[config.mk]
export PLATFORM = ihp-sg13g2
export DESIGN_NAME = mul16_arbiter
export DESIGN_NICKNAME = d
export VERILOG_FILES = /design/src/rtl/mul16_ctrl_pkg.sv /design/src/rtl/mul16_evo218.sv /design/src/rtl/rr_arb4.sv /design/src/rtl/mul16_arbiter.sv
export SDC_FILE = /design/constraint.sdc
export NUM_CORES = 1
export LEC_CHECK = 0
export CAP_MARGIN = 20
export CORE_AREA = 25 25 321 324
export DETAILED_ROUTE_END_ITERATION = 7
export DIE_AREA = 0 0 346 349
export DONT_BUFFER_PORTS = 1
export PLACE_DENSITY = 0.82
export SKIP_LAST_GASP = 1
export SYNTH_ARGS = -nofsm -noshare
export SYNTH_HDL_FRONTEND = slang
export SYNTH_SLANG_ARGS = --single-unit
[constraint.sdc]
create_clock -name clk -period 10.7 [get_ports clk]
set_input_delay 3.21 -clock clk [delete_from_list [all_inputs] [get_ports clk]]
set_output_delay 3.21 -clock clk [all_outputs]
set_load 0.1 [all_outputs]
[src/rtl/mul16_ctrl_pkg.sv]
// Shared sizing constants for the arbitrated mul16 pipeline.
// Imported by the arbiter, the multiplier and the top.
package mul16_ctrl_pkg;
  localparam int NREQ = 4;
  localparam int IDW  = 2;
  localparam int OPW  = 16;
  localparam int PW   = 32;
endpackage

[src/rtl/mul16_evo218.sv]
// Approximate 16x16 multiplier: partial-product bits whose column
// weight is below 2^8 are dropped, with no compensation term.
module mul16_evo218
  import mul16_ctrl_pkg::*;
(
  input  logic [OPW-1:0] a,
  input  logic [OPW-1:0] b,
  output logic [PW-1:0]  c
);

  logic [OPW-1:0] keep;

  always_comb begin
    c    = '0;
    keep = '0;
    for (int j = 0; j < OPW; j++) begin
      keep = (j >= 8) ? {OPW{1'b1}} : ({OPW{1'b1}} << (8 - j));
      if (b[j])
        c = c + (PW'(a & keep) << j);
    end
  end

endmodule

[src/rtl/rr_arb4.sv]
// Combinational round-robin grant for four requesters.
// Search starts at ptr and wraps upward; en gates every grant.
module rr_arb4
  import mul16_ctrl_pkg::*;
(
  input  logic [NREQ-1:0] valid,
  input  logic [IDW-1:0]  ptr,
  input  logic            en,
  output logic [NREQ-1:0] gnt,
  output logic [IDW-1:0]  gnt_id,
  output logic            gnt_any
);

  logic [IDW-1:0] idx;

  always_comb begin
    gnt     = '0;
    gnt_id  = '0;
    gnt_any = 1'b0;
    idx     = '0;
    for (int i = 0; i < NREQ; i++) begin
      idx = ptr + IDW'(i);
      if (en && !gnt_any && valid[idx]) begin
        gnt[idx] = 1'b1;
        gnt_id   = idx;
        gnt_any  = 1'b1;
      end
    end
  end

endmodule

[src/rtl/mul16_arbiter.sv]
// Four requesters share one approximate multiplier through a
// round-robin grant and a two-stage valid/ready pipeline.
module mul16_arbiter #(
  parameter int NREQ = 4,
  parameter int IDW  = 2
) (
  input  logic              clk,
  input  logic              rst,
  input  logic [NREQ-1:0]   req_valid,
  output logic [NREQ-1:0]   req_ready,
  input  logic [16*NREQ-1:0] req_a,
  input  logic [16*NREQ-1:0] req_b,
  output logic              rsp_valid,
  input  logic              rsp_ready,
  output logic [IDW-1:0]    rsp_id,
  output logic [31:0]       rsp_c,
  output logic              busy
);
  import mul16_ctrl_pkg::*;

  logic           s1_v, s2_v;
  logic [OPW-1:0] s1_a, s1_b;
  logic [IDW-1:0] s1_id, ptr, gnt_id;
  logic [PW-1:0]  prod;
  logic           gnt_any, s2_load, s1_free;

  assign rsp_valid = s2_v;
  assign s2_load   = !s2_v || rsp_ready;
  assign s1_free   = !s1_v || s2_load;
  assign busy      = s1_v || s2_v;

  rr_arb4 u_arb (
    .valid   (req_valid),
    .ptr     (ptr),
    .en      (s1_free),
    .gnt     (req_ready),
    .gnt_id  (gnt_id),
    .gnt_any (gnt_any)
  );

  mul16_evo218 u_mul (
    .a (s1_a),
    .b (s1_b),
    .c (prod)
  );

  always_ff @(posedge clk or posedge rst) begin
    if (rst) begin
      s1_v   <= 1'b0;
      s2_v   <= 1'b0;
      s1_a   <= '0;
      s1_b   <= '0;
      s1_id  <= '0;
      ptr    <= '0;
      rsp_c  <= '0;
      rsp_id <= '0;
    end else begin
      if (s2_load) begin
        s2_v <= s1_v;
        if (s1_v) begin
          rsp_c  <= prod;
          rsp_id <= s1_id;
        end
      end
      // An empty grant while S1 advances leaves a bubble behind.
      if (s1_free) begin
        s1_v <= gnt_any;
        if (gnt_any) begin
          s1_a  <= req_a[int'(gnt_id)*OPW +: OPW];
          s1_b  <= req_b[int'(gnt_id)*OPW +: OPW];
          s1_id <= gnt_id;
        end
      end
      if (gnt_any)
        ptr <= gnt_id + IDW'(1);
    end
  end

endmodule
-- Word level (Yosys, flattened, before mapping)
Cells that the tools add are included.
- add/subtract/negate cells: 19
- bitwise gates (word level): 3
- reduce and logical (&&, ||, !) cells: 21
- muxes and demuxes: 44
- order comparisons: 8
- shift-type cells: 2
- operators by type and width (operator ; number):
    $mux W32 ; 15
    $shiftx A64 B7 Y16 ; 2
    $add A32 B17 Y32 ; 1
    $add A32 B18 Y32 ; 1
    $add A32 B19 Y32 ; 1
    $add A32 B20 Y32 ; 1
    $add A32 B21 Y32 ; 1
    $add A32 B22 Y32 ; 1
    $add A32 B23 Y32 ; 1
    $add A32 B24 Y32 ; 1
    $add A32 B25 Y32 ; 1
    $add A32 B26 Y32 ; 1
    $add A32 B27 Y32 ; 1
    $add A32 B28 Y32 ; 1
    $add A32 B29 Y32 ; 1
    $add A32 B30 Y32 ; 1
    $add A32 B31 Y32 ; 1
    $mux W16 ; 1
    $mux W4 ; 4
    $lt A2 B3 Y1 const B ; 4
    $mux W1 ; 12
    $or A4 B4 Y4 ; 3
    $logic_and A1 B1 Y1 ; 11
    $bmux W1 S2 ; 4
    8 further kinds ; 26
- logic and storage cells: 105
- output and inout port bits: 40
- input bits: 135
- register bits: 72

-- Logic depth before layout (Yosys ltp)
Gate-level depths: netlist of the first run.
- depth in word-level cells: 31
- depth in mapped cells: 90
- depth with buffers taken out: 55

-- By module
Synthesis of the first run repeated with hierarchy kept, for this count alone.
- cell total of the unflattened synthesis: 4157
- area total of the unflattened synthesis: 48031.3 µm²
- by module, submodules not included (module ; area an instance (µm²) ; sequential area each (µm²) ; cells an instance ; times used):
    mul16_evo218 ; 40748.5 ; 0.0 ; 3892 ; 1
    mul16_arbiter ; 6493.7 ; 3527.2 ; 201 ; 1
    rr_arb4 ; 789.1 ; 0.0 ; 64 ; 1

-- Worst setup path before layout of the first run
No wires, ideal clock.
- path kind: reg-to-reg
- start: register s1_b[0]
- end: register rsp_c[29]
- required time: 10.579 ns
- slack: 0.992 ns
- arrival: 9.588 ns
- buffers on the path: 30
- library setup time: 0.121 ns
- period minus slack after synthesis: 9.708 ns
- cell stages (with the launch flop): 85
- cell sequence: dfrbpq_1 -> buf_16 -> and2_1 -> buf_8 -> xnor2_1 -> buf_8 -> buf_16 -> and3_1 -> a22oi_1 -> buf_2 -> a22oi_1 -> buf_8 -> nor4_1 -> nor4_1 -> nand4_1 -> buf_4 -> mux2_1 -> buf_4 -> (+49 left out) -> mux2_1 -> and4_1 -> buf_2 -> mux2_1 -> o21ai_1 -> or4_1 -> mux2_1 -> nand4_1 -> buf_4 -> nand2_2 -> nand3_1 -> xor2_1 -> a221oi_1 -> buf_4 -> a21o_2 -> nand4_1 -> a21o_1 -> nand3_1
- word-level cells in the longest chain between the ends: 31
- RTL lines (element ; RTL line ; source):
    start, declared ; mul16_arbiter.sv:22 ; logic [OPW-1:0] s1_a, s1_b;
    start signal, assigned ; mul16_arbiter.sv:70 ; s1_b <= req_b[int'(gnt_id)*OPW +: OPW];
    $mux W16 * ; mul16_evo218.sv:18 ; if (b[j])
    $add A32 B17 Y32 ; mul16_evo218.sv:19 ; c = c + (PW'(a & keep) << j);
    $mux W32 * ; mul16_evo218.sv:18 ;
    $add A32 B18 Y32 ; mul16_evo218.sv:19 ;
    $mux W32 * ; mul16_evo218.sv:18 ;
    $add A32 B19 Y32 ; mul16_evo218.sv:19 ;
    $mux W32 * ; mul16_evo218.sv:18 ;
    $add A32 B20 Y32 ; mul16_evo218.sv:19 ;
    (+15 left out) ; -- ;
    $add A32 B28 Y32 ; mul16_evo218.sv:19 ;
    $mux W32 * ; mul16_evo218.sv:18 ;
    $add A32 B29 Y32 ; mul16_evo218.sv:19 ;
    $mux W32 * ; mul16_evo218.sv:18 ;
    $add A32 B30 Y32 ; mul16_evo218.sv:19 ;
    $mux W32 * ; mul16_evo218.sv:18 ;
    $add A32 B31 Y32 ; mul16_evo218.sv:19 ;
    $mux W32 * ; mul16_evo218.sv:18 ;
    end signal, assigned ; mul16_arbiter.sv:61 ; rsp_c <= prod;
    end, declared ; mul16_arbiter.sv:16 ; output logic [31:0] rsp_c,
Every way passes the cells marked *; elsewhere a longest branch is shown, timed or not.
A chain may end at the register's enable or synchronous reset.

-- Worst setup path after layout of the first run
- start: register s1_a[9]
- end: register rsp_c[30]
- word-level cells in the longest chain between the ends: 31
- RTL lines (element ; RTL line ; source):
    start, declared ; mul16_arbiter.sv:22 ;
    start signal, assigned ; mul16_arbiter.sv:69 ; s1_a <= req_a[int'(gnt_id)*OPW +: OPW];
    $mux W16 ; mul16_evo218.sv:18 ;
    $add A32 B17 Y32 ; mul16_evo218.sv:19 ;
    $mux W32 ; mul16_evo218.sv:18 ;
    $add A32 B18 Y32 ; mul16_evo218.sv:19 ;
    $mux W32 ; mul16_evo218.sv:18 ;
    $add A32 B19 Y32 ; mul16_evo218.sv:19 ;
    $mux W32 ; mul16_evo218.sv:18 ;
    $add A32 B20 Y32 ; mul16_evo218.sv:19 ;
    (+15 left out) ; -- ;
    $add A32 B28 Y32 ; mul16_evo218.sv:19 ;
    $mux W32 ; mul16_evo218.sv:18 ;
    $add A32 B29 Y32 ; mul16_evo218.sv:19 ;
    $mux W32 ; mul16_evo218.sv:18 ;
    $add A32 B30 Y32 ; mul16_evo218.sv:19 ;
    $mux W32 ; mul16_evo218.sv:18 ;
    $add A32 B31 Y32 ; mul16_evo218.sv:19 ;
    $mux W32 * ; mul16_evo218.sv:18 ;
Marked as above.

==> flow_summary.json, run 1 <==
{
  "h-tree-depth": 4,
  "place_area_mm2": 0.0493,
  "cts_buffer_depth": 2,
  "cts_tree": "done",
  "max_stage_delay_ns": 0.29,
  "ios": 175,
  "ys.warnings.count": 1,
  "worstSetupStartpointType": "flip-flop",
  "fmax_ghz": 0.0937,
  "grt_pass1_vias": 32000,
  "hp-class": "flip-flop to flip-flop",
  "ys_seq_area_frac": 0.0575,
  "grt_max_degree": 17,
  "grt-ovfl-total": 0,
  "synth-seq-cells": 64,
  "instances_no_fill": 4986,
  "diodes": 0,
  "numCtsBuffers": 17,
  "wl_metal2_um": 60800,
  "rsz0062_at_grt": "yes",
  "die_y_um": 349,
  "via_per_inst": 7.47,
  "syn-instance-count": 4784,
  "die_w_um": 346,
  "dr.pass1.iters": 5,
  "n_fill_cell": 4576,
  "timing.final.crit_share": 0.998,
  "finClkSkew_ns": 0.00722,
  "drt_iter0_drc": 3658,
  "nets": 5123,
  "clock_latency_ns": 0.22,
  "status": "finished, violations left",
  "worst-path-max-fanout": 8,
  "holdBufCountCts": 0,
  "areaGrowthSynthToFinish_pct": -0.712,
  "vias": 37200,
  "cpMostUsedCell": "buf_2",
  "route.metal4.wl_um": 17400,
  "synth_cell_types": 50,
  "core.rowCount": 78,
  "violations": "fanout limit",
  "syn_area_mm2": 0.0545,
  "drt_wl_total_um": 133000,
  "antenna_found_initial": 0,
  "fin_area_mm2": 0.0541,
  "dp_hpwl_um": 99000,
  "start_util": 0.627,
  "worstMarginPinSlew_ns": 1.03,
  "drive_gt1_frac": 0.0884,
  "dr_wl_metal3_um": 54200,
  "coreArea_mm2": 0.0870,
  "drv_slew": 0,
  "cap_violations": 0,
  "cpLargestDelayFamily": "simple AND/OR/NAND/NOR gates",
  "crit_type": "flip-flop to flip-flop",
  "grt_pass1_wl_um": 199000,
  "die-area_mm2": 0.121,
  "gp_congestion": 0.552,
  "cp.required_ns": 10.78,
  "grt_usage": 0.128,
  "finalWorstPathRequiredPeriod_ns": 10.68,
  "dpl.cell_count": 4565,
  "crit_buf_inv": 20,
  "avgSynthCellArea_um2": 11.4,
  "arrival_ns": 10.75,
  "final_common_cell": "buf_1",
  "setup_viol": 0,
  "hold_violations": 0,
  "cts_root_buffer": "buf_16",
  "fin_util": 0.622,
  "port_buffers": 0,
  "cts_num_sinks": 64,
  "hold_ws_ns": 0.302,
  "clk_pin_slew_ns": 0.03,
  "well_tap_count": 0,
  "antenna_left": 0,
  "crit_path_top_delay_cell": "or4_1",
  "slew-limit-headroom": 0.590,
  "drv_fanout": 1,
  "final_cell_mix": "buf_1, nand2_1, nor2_1",
  "wire_per_inst_um": 26.7,
  "crit_path_end_kind": "flip-flop",
  "drc": 0
}
-- cells by family (layout without fill, tap and decap cells) --
| logic type | after synthesis | count (layout) | synth area share |
|---|---|---|---|
| compound gates | 989 | 989 | 0.193 |
| xor+xnor | 243 | 243 | 0.0647 |
| buf+inv | 836 | 1031 | 0.177 |
| flops | 64 | 64 | 0.0575 |
| mux | 271 | 271 | 0.0963 |
| other cells | 1 | 8 | 0.000133 |
| simple gates | 2380 | 2380 | 0.411 |
-- layout make-up --
type / instances / area [µm²] / share of cell area
inverter: 69 / 410 / 0.00757
tie: 8 / 58.1 / 0.00107
timing repair buffer: 945 / 7500 / 0.138
clock buffer: 17 / 771 / 0.0142
sequential: 64 / 3150 / 0.0581
multi-input combinational: 3883 / 42300 / 0.781
-- worst min-delay path: stages (launching register included) --
cell	delay (ns)
dfrbpq_1	0.18
nand2_1	0.04
nand2_1	0.05
-- what timing repair did --
item / in CTS / in global routing
setup endpoints to repair: 5 / 7
pin swaps: 66 / 231
resized for setup: 19 / 188
cloned: 0 / 0
setup buffers: 114 / 291
-- cells in the mapped netlist, drive strengths merged --
cell / number / share of area
or3: 44 / 0.010
or4: 61 / 0.016
and4: 97 / 0.026
nand2: 596 / 0.080
nand3: 203 / 0.034
and3: 59 / 0.014
o21ai: 313 / 0.052
a21oi: 299 / 0.052
nand3b: 42 / 0.0098
a22oi: 103 / 0.020
nor2: 408 / 0.055
buf: 766 / 0.17
tielo: 1 / 0.00013
xnor2: 196 / 0.052
nand2b: 85 / 0.014
mux4: 16 / 0.011
nor4: 144 / 0.036
a221oi: 134 / 0.036
or2: 61 / 0.010
mux2: 255 / 0.085
inv: 69 / 0.0074
xor2: 47 / 0.013
a21o: 140 / 0.033
nor2b: 41 / 0.0072
dlygate4sd2: 1 / 0.00027
and2: 129 / 0.022
nor3: 206 / 0.036
dfrbpq: 64 / 0.057
nand4: 204 / 0.041
-- flip-flops by register name, summed over array words and instances, names as in the netlist --
signal / count
s1_b: 16
rsp_id: 2
s1_a: 16
ptr: 2
s1_v: 1
s1_id: 2
rsp_valid: 1
rsp_c: 24
-- stage by stage --
stage | TNS, ns | worst slack (ns)
finish | 0 | 0.0243
CTS | 0 | 0.000672
global placement | -1.60 | -0.443
global route | -2.06 | -0.521
detailed placement | -3.57 | -0.894
floorplan | 0 | 0.992
-- worst paths after layout --
| check | startpoint | endpoint | slack, ns | cells past startpoint |
|---|---|---|---|---|
| worst max-delay path | s1_a[9] | rsp_c[30] | 0.02 | 75 |
| worst min-delay path | s1_id[0] | s1_id[0] | 0.30 | 2 |
| worst max register to register | s1_a[9] | rsp_c[30] | 0.02 | 75 |
| worst min register to register | s1_id[0] | s1_id[0] | 0.30 | 2 |
| max in group asynchronous | rst | rsp_c[24] | 6.18 | 6 |
| min in group asynchronous | rst | rsp_c[13] | 3.26 | 1 |
-- per-layer routing --
| layer | track usage | vias to the layer above | share of wire |
|---|---|---|---|
| Metal4 | 0.0106 | 77 | 0.13 |
| Metal5 | 0 | - | 0.0041 |
| Metal3 | 0.191 | 2825 | 0.41 |
| Metal1 | - | 17300 | - |
| Metal2 | 0.327 | 17000 | 0.46 |
Power of run 1 is left out: the tool's default activity adds up to more than one toggle a clock period on the data nets, which glitch-free logic cannot reach.
==> run 2, diff against run 1 <==
Settings changed: CTS_BUF_LIST set to sg13g2_buf_2 sg13g2_buf_4 sg13g2_buf_8.
==> run 2 against run 1 <==
- the flow finishes with violations (fanout limit, setup timing)
- cell count about the same
- via count shrank 0.47%
- global-route usage down 0.15 points
- worst hold slack got worse by 0.0052 ns
- sequential share of layout area is essentially flat
- sequential cell count stayed put
- core utilization fell by 0.28 points
- critical endpoint unchanged
==> flow_summary.json, run 2 (same netlist as run 1, synthesis figures left out) <==
{
  "status": "finished, violations left",
  "violations": "fanout limit, setup timing",
  "antenna_found_initial": 0,
  "grt_pass1_wl_um": 197000,
  "setup_slack_ns": -0.0663,
  "setup_viol": 4,
  "drt_wl_total_um": 133000,
  "clk_pin_slew_ns": 0.04,
  "final_common_cell": "buf_1",
  "rsz0062_at_grt": "yes",
  "drc": 0,
  "h-tree-depth": 4,
  "arrival_ns": 10.86,
  "drv_fanout": 1,
  "dpl.cell_count": 4565,
  "die_y_um": 349,
  "antenna_left": 0,
  "final_cell_mix": "buf_1, nand2_1, nor2_1",
  "cts_tree": "done",
  "cp.required_ns": 10.79,
  "grt_usage": 0.127,
  "cts_buffer_depth": 2,
  "fmax_ghz": 0.0929,
  "grt_max_degree": 17,
  "n_fill_cell": 4617,
  "clock_latency_ns": 0.24,
  "instances_no_fill": 4987,
  "hp-class": "flip-flop to flip-flop",
  "cap_violations": 0,
  "numCtsBuffers": 17,
  "cts_num_sinks": 64,
  "nets": 5124,
  "finClkSkew_ns": 0.00967,
  "drive_gt1_frac": 0.0940,
  "slew-limit-headroom": 0.590,
  "well_tap_count": 0,
  "die_w_um": 346,
  "dp_hpwl_um": 99000,
  "vias": 37100,
  "finalWorstPathRequiredPeriod_ns": 10.77,
  "holdBufCountCts": 0,
  "min_path_cells": 2,
  "diodes": 0,
  "gp_congestion": 0.552,
  "areaGrowthSynthToFinish_pct": -1.15,
  "crit_path_end_kind": "flip-flop",
  "grt-ovfl-total": 0,
  "cts_root_buffer": "buf_8",
  "coreArea_mm2": 0.0870,
  "rr_worst_depth": 74,
  "port_buffers": 0,
  "top_register": "rsp_c",
  "cpMostUsedCell": "buf_2",
  "crit_path_top_delay_cell": "mux2_2",
  "wire_per_inst_um": 26.6,
  "worstMarginPinSlew_ns": 1.03,
  "crit_type": "flip-flop to flip-flop",
  "drv_slew": 0,
  "dr.pass1.iters": 5,
  "worst-path-max-fanout": 8,
  "core.rowCount": 78,
  "grt_pass1_vias": 31900,
  "max_stage_delay_ns": 0.26,
  "timing.final.crit_share": 1.01,
  "reg_top3": "rsp_c: 24 flops, s1_a: 16 flops, s1_b: 16 flops",
  "via_per_inst": 7.43,
  "drt_iter0_drc": 3587,
  "ios": 175,
  "die-area_mm2": 0.121,
  "worstSetupStartpointType": "flip-flop",
  "start_util": 0.627,
  "largest_register_ffs": 24,
  "hold_violations": 0
}
[run 2: changes by cell type in the layout (fill, tap and decap cells not counted), moves of 3 or more]
cell,previous run,this run
and2_1,118,115
nor2_2,15,19
buf_8,14,33
nor2_1,393,389
and2_2,11,14
buf_16,17,0
buf_2,146,156
buf_1,765,755
nand2_1,569,566
nand2_2,27,30
[run 2: worst paths after layout]
| check | from | to | slack (ns) |
|---|---|---|---|
| worst min register to register | s1_id[0] | s1_id[0] | 0.30 |
| max in group asynchronous | rst | rsp_c[24] | 6.12 |
| worst max-delay path | s1_b[1] | rsp_c[30] | -0.07 |
| worst max register to register | s1_b[1] | rsp_c[30] | -0.07 |
| min in group asynchronous | rst | rsp_c[13] | 3.25 |
| worst min-delay path | s1_id[0] | s1_id[0] | 0.30 |
[run 2: layout make-up]
cell class              instances  area, µm²  area share
inverters                      69        410     0.00761
flip-flops and latches         64       3150      0.0584
repair buffers                946       7550       0.140
tie cells                       8       58.1     0.00108
clock buffers                  17        401     0.00744
multi-input cells            3883      42300       0.785
[run 2: per-stage QoR]
stage	hold WS [ns]	setup slack, ns	utilization	TNS (ns)	area, µm²
after CTS	0.295	0.00561	0.582	0	50700
after global routing	0.320	-0.558	0.619	-2.23	53900
after global placement	0.276	-0.443	0.567	-1.60	49300
final	0.297	-0.0663	0.619	-0.135	53900
after floorplan	0.266	0.992	-	0	54600
after detailed placement	0.286	-0.894	0.567	-3.57	49300
[run 2: worst max-delay path: cells and delay by family, from the launching register on]
kind | cells | cell delay, ns
and+or+nand+nor | 28 | 3.81
AOI/OAI and AO/OA | 16 | 2.43
buffers and inverters | 19 | 2.25
muxes | 6 | 1.11
xor gates and xnor gates | 5 | 0.77
DFF | 1 | 0.22
[run 2: timing repair]
action	in CTS	in global routing
endpoints found under the setup margin	5	7
hold endpoints to repair	0	0
cloned	0	0
setup buffers	103	304
resized for setup	18	217
pin swaps	60	261
[run 2: metal layers]
metal	track usage	vias up	routed length, µm	share of wire
Metal3	0.191	2733	54200	0.41
Metal4	0.00970	40	17300	0.13
Metal5	0	-	240	0.0018
Metal1	-	17300	-	-
Metal2	0.321	16900	61000	0.46
Power of run 2 is left out for the same reason.
